## config.mk

```make
export PLATFORM = ihp-sg13g2
export DESIGN_NAME = spi_slave_port
export DESIGN_NICKNAME = d
export VERILOG_FILES = /design/src/rtl/spi_slave_port.sv
export SDC_FILE = /design/constraint.sdc
export NUM_CORES = 1
export LEC_CHECK = 0
export BUFFER_PORTS_ARGS = -buffer_cell sg13g2_buf_2
export CORE_MARGIN = 25
export CORE_UTILIZATION = 30
export DETAILED_ROUTE_END_ITERATION = 10
export GPL_TIMING_DRIVEN = 0
export PLACE_DENSITY = 0.52
export SETUP_SLACK_MARGIN = 0.02
export SLEW_MARGIN = 10
export SYNTH_ARGS = -nofsm -noshare
export SYNTH_HDL_FRONTEND = slang
export SYNTH_SLANG_ARGS = --single-unit
```

## constraint.sdc

```tcl
create_clock -name clk -period 1.93 [get_ports clk]
set_input_delay 0.0965 -clock clk [delete_from_list [all_inputs] [get_ports clk]]
set_output_delay 0.0965 -clock clk [all_outputs]
set_load 0.02 [all_outputs]
```

## src/rtl/spi_slave_port.sv

```systemverilog
// SPI mode-0 responder. The external SCLK/CS_N/MOSI pins are oversampled on clk,
// words are shifted MSB-first in both directions, and whole words are exchanged
// with fabric through a single-entry tx buffer and an rx valid pulse.
module spi_slave_port #(
  parameter int unsigned WIDTH       = 8,
  parameter int unsigned SYNC_STAGES = 2
) (
  input  logic             clk,
  input  logic             reset,
  input  logic             spi_sclk,
  input  logic             spi_cs_n,
  input  logic             spi_mosi,
  output logic             spi_miso,
  output logic             spi_miso_oe,
  input  logic [WIDTH-1:0] tx_data,
  input  logic             tx_load,
  output logic             tx_ready,
  output logic [WIDTH-1:0] rx_data,
  output logic             rx_valid,
  output logic             frame_err
);

  localparam int unsigned CntW   = $clog2(WIDTH + 1);
  localparam int unsigned FlushW = $clog2(SYNC_STAGES + 2);

  typedef enum logic [1:0] {StWaitIdle, StIdle, StShift} state_e;

  logic [SYNC_STAGES-1:0] sclk_sync, cs_sync, mosi_sync;
  logic                   sclk_hist, cs_hist;
  logic                   sclk_s, cs_s, mosi_s;
  logic                   sclk_rise, sclk_fall, cs_rise, cs_fall;

  state_e             state;
  logic [FlushW-1:0]  flush_cnt;
  logic [CntW-1:0]    bit_cnt;
  logic [WIDTH-2:0]   tx_sh;   // bits still to be presented after the one on miso
  logic [WIDTH-2:0]   rx_sh;   // bits received so far in the current word
  logic [WIDTH-1:0]   tx_buf;

  logic [WIDTH-1:0]   rx_word;
  logic [WIDTH-1:0]   tx_next_word;
  logic [CntW-1:0]    cnt_rise;
  logic [CntW-1:0]    cnt_eff;
  logic               load_ok;
  logic               consume;

  // Synchronisers plus one history flop per pin; reset to the idle bus levels.
  always_ff @(posedge clk) begin
    if (reset) begin
      sclk_sync <= '0;
      cs_sync   <= '1;
      mosi_sync <= '0;
      sclk_hist <= 1'b0;
      cs_hist   <= 1'b1;
    end else begin
      sclk_sync <= {sclk_sync[SYNC_STAGES-2:0], spi_sclk};
      cs_sync   <= {cs_sync[SYNC_STAGES-2:0], spi_cs_n};
      mosi_sync <= {mosi_sync[SYNC_STAGES-2:0], spi_mosi};
      sclk_hist <= sclk_sync[SYNC_STAGES-1];
      cs_hist   <= cs_sync[SYNC_STAGES-1];
    end
  end

  // Edge strobes and next-value helpers for the protocol FSM.
  always_comb begin
    sclk_s       = sclk_sync[SYNC_STAGES-1];
    cs_s         = cs_sync[SYNC_STAGES-1];
    mosi_s       = mosi_sync[SYNC_STAGES-1];
    sclk_rise    = sclk_s & ~sclk_hist;
    sclk_fall    = ~sclk_s & sclk_hist;
    cs_rise      = cs_s & ~cs_hist;
    cs_fall      = ~cs_s & cs_hist;
    rx_word      = {rx_sh, mosi_s};
    // An empty buffer hands out zeros.
    tx_next_word = tx_ready ? '0 : tx_buf;
    cnt_rise     = (bit_cnt == CntW'(WIDTH)) ? CntW'(1) : bit_cnt + CntW'(1);
    // Count as it stands once a coincident sclk rise has been applied.
    cnt_eff      = sclk_rise ? cnt_rise : bit_cnt;
    load_ok      = tx_load & tx_ready;
    consume      = ((state == StIdle) && cs_fall) ||
                   ((state == StShift) && sclk_fall && (bit_cnt == CntW'(WIDTH)));
  end

  // Protocol FSM, tx buffer handshake and all registered outputs.
  always_ff @(posedge clk) begin
    if (reset) begin
      state       <= StWaitIdle;
      flush_cnt   <= '0;
      bit_cnt     <= '0;
      tx_sh       <= '0;
      rx_sh       <= '0;
      tx_buf      <= '0;
      tx_ready    <= 1'b1;
      rx_data     <= '0;
      rx_valid    <= 1'b0;
      frame_err   <= 1'b0;
      spi_miso    <= 1'b0;
      spi_miso_oe <= 1'b0;
    end else begin
      rx_valid  <= 1'b0;
      frame_err <= 1'b0;

      // A load in the consume cycle refills the buffer the consume just emptied.
      if (load_ok) begin
        tx_buf   <= tx_data;
        tx_ready <= 1'b0;
      end else if (consume) begin
        tx_ready <= 1'b1;
      end

      case (state)
        StWaitIdle: begin
          spi_miso_oe <= 1'b0;
          // Let the synchronisers flush the reset levels before trusting cs_n high.
          if (flush_cnt != FlushW'(SYNC_STAGES + 1)) begin
            flush_cnt <= flush_cnt + FlushW'(1);
          end else if (cs_s && cs_hist) begin
            state <= StIdle;
          end
        end

        StIdle: begin
          spi_miso_oe <= 1'b0;
          if (cs_fall) begin
            tx_sh       <= tx_next_word[WIDTH-2:0];
            spi_miso    <= tx_next_word[WIDTH-1];
            spi_miso_oe <= 1'b1;
            bit_cnt     <= '0;
            state       <= StShift;
          end
        end

        StShift: begin
          if (sclk_rise) begin
            rx_sh   <= rx_word[WIDTH-2:0];
            bit_cnt <= cnt_rise;
            if (cnt_rise == CntW'(WIDTH)) begin
              rx_data  <= rx_word;
              rx_valid <= 1'b1;
            end
          end
          if (sclk_fall) begin
            if (bit_cnt == CntW'(WIDTH)) begin
              tx_sh    <= tx_next_word[WIDTH-2:0];
              spi_miso <= tx_next_word[WIDTH-1];
              bit_cnt  <= '0;
            end else begin
              tx_sh    <= tx_sh << 1;
              spi_miso <= tx_sh[WIDTH-2];
            end
          end
          if (cs_rise) begin
            if ((cnt_eff != '0) && (cnt_eff != CntW'(WIDTH))) begin
              frame_err <= 1'b1;
            end
            spi_miso_oe <= 1'b0;
            spi_miso    <= 1'b0;
            bit_cnt     <= '0;
            state       <= StIdle;
          end
        end

        default: state <= StWaitIdle;
      endcase
    end
  end

endmodule

```

== After elaboration in Yosys (flattened, before gate mapping) ==
Cells that the tools add are included.
Widths: inputs -> output; s select.
Word-level totals
  input port bits: 14
  logic and storage cells: 93
  output and inout port bits: 13
  register bits: 51
Operators by class
  bitwise gates (word level): 12
  reduce and logical (&&, ||, !) cells: 21
  muxes and demuxes: 29
  add/subtract/negate cells: 2
  equality and inequality tests: 12
Operators by type and width (number)
  $mux 4: 6
  $mux 7: 3
  $pmux 7 s2: 1
  $ne 2x2->1 const B: 6
  $mux 1: 10
  $reduce_and 3->1: 3
  $eq 4x4->1 const B: 2
  $mux 2: 4
  $mux 8: 1
  $pmux 4 s2: 1
  $reduce_and 2->1: 4
  $not 1->1: 7
  $pmux 2 s3: 1
  $reduce_or 3->1: 2
  $and 1x1->1: 5
  $logic_and 1x1->1: 5
  $add 4x1->4 const B: 1
  $ne 4x4->1 const B: 1
  $reduce_and 4->1: 1
  $reduce_bool 2->1: 2
  $reduce_bool 4->1: 1
  $ne 3x3->1 const B: 1
  $pmux 1 s3: 1
  $reduce_bool 3->1: 1
  other kinds (6): 6

== Logic depth before layout (Yosys ltp) ==
Gate-level depths: netlist of run 1.
  depth in word-level cells: 7
  gate-level depth with buffers: 5
  mapped depth without buffers: 4

== Worst setup path after synthesis of run 1 ==
No wires, ideal clock.
  path type: flip-flop to flip-flop
  from: register state[1]
  to: register rx_data[0]
  path buffers: 1
  setup slack: 943 ps
  stages on the path, launching flop included: 6
  arrival time: 863 ps
  cells stage by stage: dfrbpq_1 nor2b_2 nand4_1 buf_4 mux2_1 nor2b_1
Between the ends
  cells in the longest elaborated chain, start to end: 2
RTL lines
  start: declaration: line 33  | state_e state;
  start signal: assignment: line 87  | state <= StWaitIdle;
  start signal: assignment: line 118  | state <= StIdle;
  start signal: assignment: line 129  | state <= StShift;
  $eq 2x2->1: line 111  | case (state)
  $reduce_and 3->1 (no source line)
  end signal: assignment: line 138  | rx_data <= rx_word;
  end: declaration: line 18  | output logic [WIDTH-1:0] rx_data,
Every way passes these cells.
A chain may end at the register's enable or synchronous reset.

== Worst setup path after layout of run 1 ==
  from: register state[1]
  to: register rx_data[3]
The elaborated chain is that of the path after synthesis.

==> impl_metrics.tcl, run 1 <==
set metrics [dict create \
    numCtsBuffers 9 \
    critPathSlowestCell "dfrbpq_1" \
    grt_max_degree 9 \
    yosysWarnings 1 \
    dieHeight_um 171 \
    start_kind "register" \
    clockRootBuffer "buf_4" \
    h-tree-depth 3 \
    power_density_mw_per_mm2 377 \
    rsz0062_at_grt "no" \
    vias 1801 \
    final.period_utilization_pct 69.9 \
    synth_cell_types 28 \
    ys_ff_latch 51 \
    min_path_type "input pin to register" \
    fin_crit_ps 1350 \
    final_cell_mix "dfrbpq_1 (51), tiehi (51), nand2_1 (38), a21oi_1 (34), buf_2 (27)" \
    cpPeakStageDelay_ps 260 \
    drtPass1Iterations 6 \
    fmax_mhz 741 \
    avgSynthCellArea_um2 17.7 \
    tap_cells 0 \
    cp_max_fo 8 \
    leakagePower_nw 562 \
    wirelength_um 7670 \
    grt_pass1_vias 1888 \
    layout-drive-gt1-share_pct 11.7 \
    initial_core_util_pct 31.0 \
    final-hold-violation-count 0 \
    final-max-slew-violation-count 0 \
    routed_via_density 5.16 \
    overflow 0 \
    final_nets 360 \
    antenna_found_initial 0 \
    cts_tree "built" \
    relSlewSlack_pct 85.5 \
    arrival_ps 1460 \
    endpoint_kind "register" \
    yosys.area.top_type_share_pct 57.3 \
    grt_usage_pct 3.72 \
    cts_resized 0 \
    synth_area_leaders "dfrbpq_1 (57%), a21oi_1 (7.1%), nand2_1 (6.3%)" \
    netlist_area_mm2 0.00436 \
    insertedDiodeCount 0 \
    tns_ps 0 \
    cts_sinks 51 \
    portBuffers 25 \
    antenna_left 0 \
    clk_pin_slew_ps 50 \
    rows 31 \
    setup_viol 0 \
    clockBufferDepth 2 \
    die_w_um 171 \
    wl_per_cell_um 22.0 \
    yosysTopAreaCell "dfrbpq_1" \
    cp.required_ps 2040 \
    worst_slew_pin_slew_ps 365 \
    place_hpwl_um 5720 \
    dieArea_mm2 0.0291 \
    peakVddDrop_mv 4.21 \
    drv_fanout 0 \
    io_pins 27 \
    drt_iter0_drc 91 \
    status "completed" \
    grt_pass1_wl_um 11900 \
    yosysSeqAreaShare_pct 57.3 \
    clk-insertion-delay-late_ps 240 \
    syn_inst 247 \
    path_class "register to register" \
    p_total_mw 1.98 \
    post-route-drc-count 0 \
    area.growth.synth_to_final_pct 20.1 \
    drv_cap 0 \
    routabilityCongestion 0.465 \
    crit_chain "nor2b_2 > nand4_1 > buf_4 > buf_1 > mux2_1 > nor2b_1" \
    clock-skew-final_ps 5.73 \
    nFillCells 934 \
    core_mm2 0.0141 \
]
-- power breakdown --
group          internal (mW)  switching [mW]
clock                  0.180           0.242
combinational         0.0411          0.0543
sequential              1.45          0.0106
-- area by class of cell --
| class | instances | area (um^2) | area share, % |
|---|---|---|---|
| buffer | 13 | 105 | 2.01 |
| clock buffer | 9 | 131 | 2.49 |
| clock inverter | 5 | 27.2 | 0.519 |
| inverter | 13 | 70.8 | 1.35 |
| multi-input combinational | 169 | 1680 | 32.1 |
| sequential | 51 | 2500 | 47.7 |
| tie | 51 | 370 | 7.06 |
| timing repair buffer | 38 | 357 | 6.82 |
-- layer usage --
layer   global-route usage [%]  routed length (um)  vias up
Metal5                       0                   6        -
Metal4                       0                 117        3
Metal3                    5.97                3350       17
Metal2                    9.27                4190      760
Metal1                       -                   -     1021
-- flip-flops by register name (all words and copies together) (netlist names) --
signal       count
flush_cnt        2
sclk_sync        2
state            2
rx_sh            7
bit_cnt          4
rx_data          8
tx_buf           8
frame_err        1
rx_valid         1
spi_miso         1
cs_sync          2
cs_hist          1
tx_ready         1
sclk_hist        1
mosi_sync        2
tx_sh            7
spi_miso_oe      1
-- synthesized netlist by cell type --
cell type / count
inv_1: 13
buf_4: 1
nor3_2: 1
buf_1: 10
nand2b_1: 9
mux2_1: 14
tiehi: 1
buf_2: 2
a21o_1: 10
nor2_1: 6
a221oi_1: 3
nand2b_2: 1
nor2b_1: 21
nor3_1: 3
nor2_2: 1
a22oi_1: 2
o21ai_1: 7
nand3b_1: 3
or2_1: 3
a21oi_1: 34
nand3_1: 1
and3_1: 1
nor2b_2: 1
dfrbpq_1: 51
and2_1: 3
nor4_1: 1
nand4_1: 6
nand2_1: 38
-- cell families after synthesis --
family | count (synthesis) | synth area share [%]
muxes | 14 | 5.82
and+or+nand+nor | 99 | 19.8
AOI/OAI and AO/OA | 56 | 12.9
other | 1 | 0.166
buffers and inverters | 26 | 4.03
DFF | 51 | 57.3
-- metrics by stage --
| stage | utilization (%) | setup WS, ps | cell area, um^2 | std cells | hold WS, ps |
|---|---|---|---|---|---|
| after global routing | 37.3 | 486 | 5240 | 349 | 0.0412 |
| after floorplan | - | 943 | 4730 | 297 | 187 |
| after global placement | 35.2 | 785 | 4950 | 322 | 249 |
| after CTS | 37.0 | 577 | 5210 | 347 | 9.03 |
| after detailed placement | 35.7 | 611 | 5020 | 331 | 248 |
| final | 37.3 | 580 | 5240 | 349 | 21.6 |
-- worst max-delay path, delay by kind of cell (launching register included) --
kind / cells / cell delay (ps)
mux: 1 / 180
buf+inv: 2 / 290
simple gates: 3 / 490
flops: 1 / 260
-- timing repair --
| item | 4_1_cts | 5_1_grt |
|---|---|---|
| hold buffers | 2 | 2 |
| hold endpoints to repair | 2 | 2 |
| setup buffers | 0 | 0 |
-- final timing paths --
path / start / endpoint / slack (ps) / cells past startpoint
worst min-delay path: tx_data[0] / tx_buf[0] / 20 / 3
worst min register to register: sclk_sync[0] / sclk_sync[1] / 260 / 1
worst max register to register: state[1] / rx_data[3] / 580 / 6
worst max-delay path: state[1] / rx_data[3] / 580 / 6
(Power assumes the default switching activity.)
==> run 2, diff against run 1 <==
Settings changed: PLACE_DENSITY 0.52 to 0.54.
Clock period 1.93 ns to 1.1 ns, I/O delays scaled along.
==> run 2 against run 1 <==
Effect of this change:
- sequential share of layout area fell by 3.2 points
- non-clock buffer count rose by 29
- hold slack improved by 78 ps
- fmax rose by 32%
- combinational power rose by 100%
- register-to-register slack got worse by 500 ps
- final cell count rose by 8.3%
- clock skew rose by 2.0 ps
- largest power group unchanged
- routed wire length rose by 2.6%
- total power rose by 77%
- first-iteration DRC count fell by 14%
- highest routed layer is now Metal4
==> impl_metrics.tcl, run 2 (synthesis gave the netlist of run 1 again) <==
set metrics [dict create \
    p_total_mw 3.49 \
    dieArea_mm2 0.0291 \
    tap_cells 0 \
    leakagePower_nw 546 \
    cp_max_fo 8 \
    cp.required_ps 1210 \
    setup_viol 0 \
    status "completed" \
    post-route-drc-count 0 \
    die_w_um 171 \
    path_class "register to register" \
    wl_per_cell_um 20.8 \
    routed-wl-metal4_um 107 \
    clock-skew-final_ps 7.74 \
    routed_via_density 5.08 \
    fmax_mhz 976 \
    cts_tree "built" \
    rrSetupSlack_ps 80 \
    place_hpwl_um 5730 \
    area.growth.synth_to_final_pct 29.1 \
    dieHeight_um 171 \
    reg_top3 "rx_data: 8 flops, tx_buf: 8 flops" \
    layout-drive-gt1-share_pct 16.4 \
    final-hold-violation-count 0 \
    start_kind "register" \
    hold_ws_ps 99.4 \
    overflow 0 \
    initial_core_util_pct 31.0 \
    hp-start "reset" \
    arrival_ps 1130 \
    worstHoldEndpoint "tx_sh[6]" \
    peakVddDrop_mv 9.01 \
    crit_start "sclk_sync[1]" \
    r2r-end "rx_data[1]" \
    clk_pin_slew_ps 50 \
    drt_iter0_drc 78 \
    fin_crit_ps 1020 \
    drv_fanout 0 \
    cts_sinks 51 \
    wirelength_um 7870 \
    r2r_start "sclk_sync[1]" \
    core_mm2 0.0141 \
    post-route-util_pct 40.1 \
    final-max-slew-violation-count 0 \
    routabilityCongestion 0.466 \
    vias 1920 \
    clockRootBuffer "buf_4" \
    hold_path_depth 3 \
    worst_slew_pin_slew_ps 224 \
    final_nets 389 \
    worst_r2r_path_depth 6 \
    power_density_mw_per_mm2 619 \
    endpoint_kind "register" \
    crit_chain "nor2b_2 > nand4_1 > buf_4 > buf_16 > mux2_1 > nor2b_2" \
    h-tree-depth 3 \
    final.period_utilization_pct 93.1 \
    drtPass1Iterations 4 \
    min_path_type "input pin to register" \
    drv_cap 0 \
    final_common_cell "tiehi" \
    antenna_left 0 \
    crit_top_cell "nor2b_2" \
    rsz0062_at_grt "yes" \
    portBuffers 25 \
    grt_pass1_vias 1982 \
    clockBufferDepth 2 \
    grt_max_degree 9 \
    cpPeakStageDelay_ps 200 \
    numCtsBuffers 9 \
    routed-wl-metal3_um 3370 \
    antenna_found_initial 0 \
    io_pins 27 \
    metal2Wirelength_um 4390 \
    critPathSlowestCell "dfrbpq_2" \
    grt_pass1_wl_um 12500 \
    grt_usage_pct 3.83 \
    rows 31 \
    final_cell_mix "tiehi (51), dfrbpq_1 (46), nand2_1 (37), buf_1 (34), a21oi_1 (33)" \
    clk-insertion-delay-late_ps 240 \
    nFillCells 904 \
    relSlewSlack_pct 91.1 \
    insertedDiodeCount 0 \
]
[run 2: cell types whose count changed in the layout (fill, tap and decap cells not counted), moves of 2 or more]
| cell | change |
|---|---|
| buf_2 | +4 |
| nor2b_2 | +6 |
| dfrbpq_1 | -5 |
| dlygate4sd3_1 | +7 |
| buf_1 | +15 |
| buf_8 | +2 |
| nor2b_1 | -6 |
| dfrbpq_2 | +5 |
[run 2: cell type report]
class	count	area, um^2	area share (%)
clock buffer	9	131	2.32
timing repair buffer	68	700	12.4
sequential	51	2510	44.5
multi-input combinational	169	1710	30.4
inverter	13	70.8	1.26
tie	51	370	6.57
buffer	12	114	2.03
clock inverter	5	27.2	0.483
[run 2: per-stage QoR]
step / setup TNS (ps) / instance area (um^2) / setup slack, ps / instances
after floorplan: 0 / 4730 / 113 / 297
after global placement: -283 / 4950 / -39.6 / 322
after detailed placement: -1950 / 5020 / -200 / 331
after CTS: 0 / 5400 / 20.6 / 358
after global routing: -13.7 / 5640 / -8.40 / 378
final: 0 / 5640 / 75.6 / 378
[run 2: report_power, final]
group | internal (mW) | switching [mW]
Clock | 0.316 | 0.424
Combinational | 0.0931 | 0.100
Sequential | 2.54 | 0.0175
[run 2: routing by layer]
layer,up-vias,share of wire (%),global-route usage [%]
Metal1,1082,-,-
Metal2,821,56,9.26
Metal3,17,43,6.37
Metal4,0,1.4,0
Metal5,-,0,0
[run 2: worst max-delay path by stage]
| stage | endpoint | slack (ps) | cells past startpoint |
|---|---|---|---|
| floorplan | rx_data[0] | 110 | 5 |
| global placement | rx_data[2] | -40 | 5 |
| detailed placement | rx_data[1] | -200 | 6 |
| CTS | spi_miso | 20 | 4 |
| global route | rx_data[4] | -8 | 6 |
| finish | rx_data[1] | 80 | 6 |
[run 2: critical path, delay by kind of cell (launching register included)]
family | cells | cell delay, ps
simple gates | 3 | 380
flops | 1 | 200
buf+inv | 2 | 200
mux | 1 | 130
[run 2: what timing repair did]
item                                   CTS  global route
hold buffers                            11             0
setup endpoints to repair               24            33
setup buffers                            2            21
endpoints found under the hold margin   11             0
pin swaps                                1             3
resized for setup                       12            13
==> run 3, diff against run 2 <==
Settings changed: PLACE_DENSITY 0.54 to unset.
==> run 3 against run 2 <==
Effect of this change:
- via count up 0.99%
- register-to-register slack about the same
- largest cell class unchanged
- hold slack worse by 20 ps
- die area unchanged
- total power down 0.48%
- largest power group unchanged
- critical endpoint is now spi_miso
- non-clock buffer count down 1
- critical path depth down 1
- clock skew about the same
- sequential cell count unchanged
- utilization down 0.35 points
==> impl_metrics.tcl, run 3 (synthesis gave the netlist of run 1 again) <==
set metrics [dict create \
    status "completed" \
    fmax_mhz 969 \
    layout-drive-gt1-share_pct 15.4 \
    area.growth.synth_to_final_pct 28.0 \
    final_cell_mix "tiehi (51), dfrbpq_1 (46), nand2_1 (38), buf_1 (35), a21oi_1 (33)" \
    final.period_utilization_pct 93.8 \
    place_hpwl_um 5620 \
    post-route-drc-count 0 \
    initial_core_util_pct 31.0 \
    clock-skew-final_ps 8.06 \
    worst_slew_pin_slew_ps 190 \
    rows 31 \
    endpoint_kind "register" \
    io_pins 27 \
    drv_fanout 0 \
    metal2Wirelength_um 4440 \
    portBuffers 25 \
    routed-wl-metal3_um 3220 \
    die_w_um 171 \
    switching_share_pct 15.1 \
    hp-start "reset" \
    final_nets 388 \
    p_comb_share_pct 5.5 \
    arrival_ps 1120 \
    path_buf_inv 1 \
    antenna_found_initial 0 \
    insertedDiodeCount 0 \
    antenna_left 0 \
    final_common_cell "tiehi" \
    drtPass1Iterations 4 \
    clockBufferDepth 2 \
    fin_crit_ps 1030 \
    clk_pin_slew_ps 50 \
    grt_pass1_wl_um 12300 \
    dieArea_mm2 0.0291 \
    grt_pass1_vias 1948 \
    cts_tree "built" \
    core_mm2 0.0141 \
    routabilityCongestion 0.472 \
    h-tree-depth 3 \
    power_density_mw_per_mm2 622 \
    final-hold-violation-count 0 \
    final-max-slew-violation-count 0 \
    p_total_mw 3.47 \
    rsz0062_at_grt "yes" \
    vias 1939 \
    crit_start "state[0]" \
    post-route-util_pct 39.7 \
    cts_sinks 51 \
    tns_ps 0 \
    overflow 0 \
    grt_max_degree 9 \
    routed_via_density 5.14 \
    cpPeakStageDelay_ps 240 \
    p_sw_mw 0.526 \
    clk-insertion-delay-late_ps 230 \
    dieHeight_um 171 \
    numCtsBuffers 9 \
    routed-wl-metal4_um 133 \
    cp.required_ps 1190 \
    drt_iter0_drc 145 \
    crit_chain "nand2b_2 > buf_1 > nor2_2 > o21ai_1 > a221oi_1" \
    wirelength_um 7800 \
    setup_viol 0 \
    min_path_type "input pin to register" \
    fin_ws_ps 68.0 \
    cp_max_fo 7 \
    critPathSlowestCell "dfrbpq_1" \
    r2r_start "state[0]" \
    grt_usage_pct 3.75 \
    dp_slack_ps -216 \
    drv_cap 0 \
    start_kind "register" \
    pwr-share-clk_pct 20.8 \
    seqPwrFrac_pct 73.6 \
    peakVddDrop_mv 5.84 \
    wl_per_cell_um 20.7 \
    reg_top3 "rx_data: 8 flops, tx_buf: 8 flops" \
    relSlewSlack_pct 92.4 \
    tap_cells 0 \
    path_class "register to register" \
    crit_family "simple AND/OR/NAND/NOR gates" \
    clockRootBuffer "buf_4" \
    leakagePower_nw 552 \
    p_int_mw 2.95 \
]
==> run 3: repair_timing <==
item | in CTS | in global routing
hold endpoints to repair | 11 | 0
gates resized for setup | 12 | 7
setup buffers | 4 | 18
hold buffers | 11 | 0
pin swaps | 2 | 2
setup endpoints to repair | 16 | 32
==> run 3: final timing paths <==
| path | endpoint | depth (start not counted) | slack, ps |
|---|---|---|---|
| worst max-delay path | spi_miso | 5 | 70 |
| worst min-delay path | tx_sh[1] | 3 | 80 |
| worst max register to register | spi_miso | 5 | 70 |
| worst min register to register | sclk_sync[1] | 1 | 260 |
==> run 3: power by group through the flow <==
stage / clock, mW / combinational [mW] / sequential (mW)
detailed placement: 0 / 0.158 / 2.59
global route: 0.831 / 0.217 / 2.56
global placement: 0 / 0.148 / 2.59
floorplan: 0 / 0.104 / 2.59
finish: 0.724 / 0.192 / 2.56
CTS: 0.758 / 0.185 / 2.56
==> run 3: area by class of cell <==
type	count	area [um^2]
repair buffers	67	668
clock buffers	9	131
multi-input cells	169	1710
tie cells	51	370
plain buffers	12	105
inverters	13	70.8
fillers	891	8480
flip-flops and latches	51	2510
clock inverters	5	27.2
==> run 3: worst reg2reg max path, delay by kind of cell, from the launching register on <==
kind | cells | stage delay (ps)
compound gates | 2 | 240
buf+inv | 1 | 90
simple gates | 2 | 320
flops | 1 | 240
==> run 3: metrics by stage <==
stage                     hold WS (ps)  cell area (um^2)  instances
after detailed placement           211              5020        331
after global routing              60.4              5590        377
after floorplan                    145              4730        297
final                             79.3              5590        377
after global placement             211              4950        322
after CTS                         75.6              5420        360
==> run 3: routing by layer <==
layer	vias to the layer above	track usage, %	share of wire, %
Metal5	-	0	0.064
Metal4	2	0	1.7
Metal3	35	5.77	41
Metal2	824	9.64	57
Metal1	1078	-	-
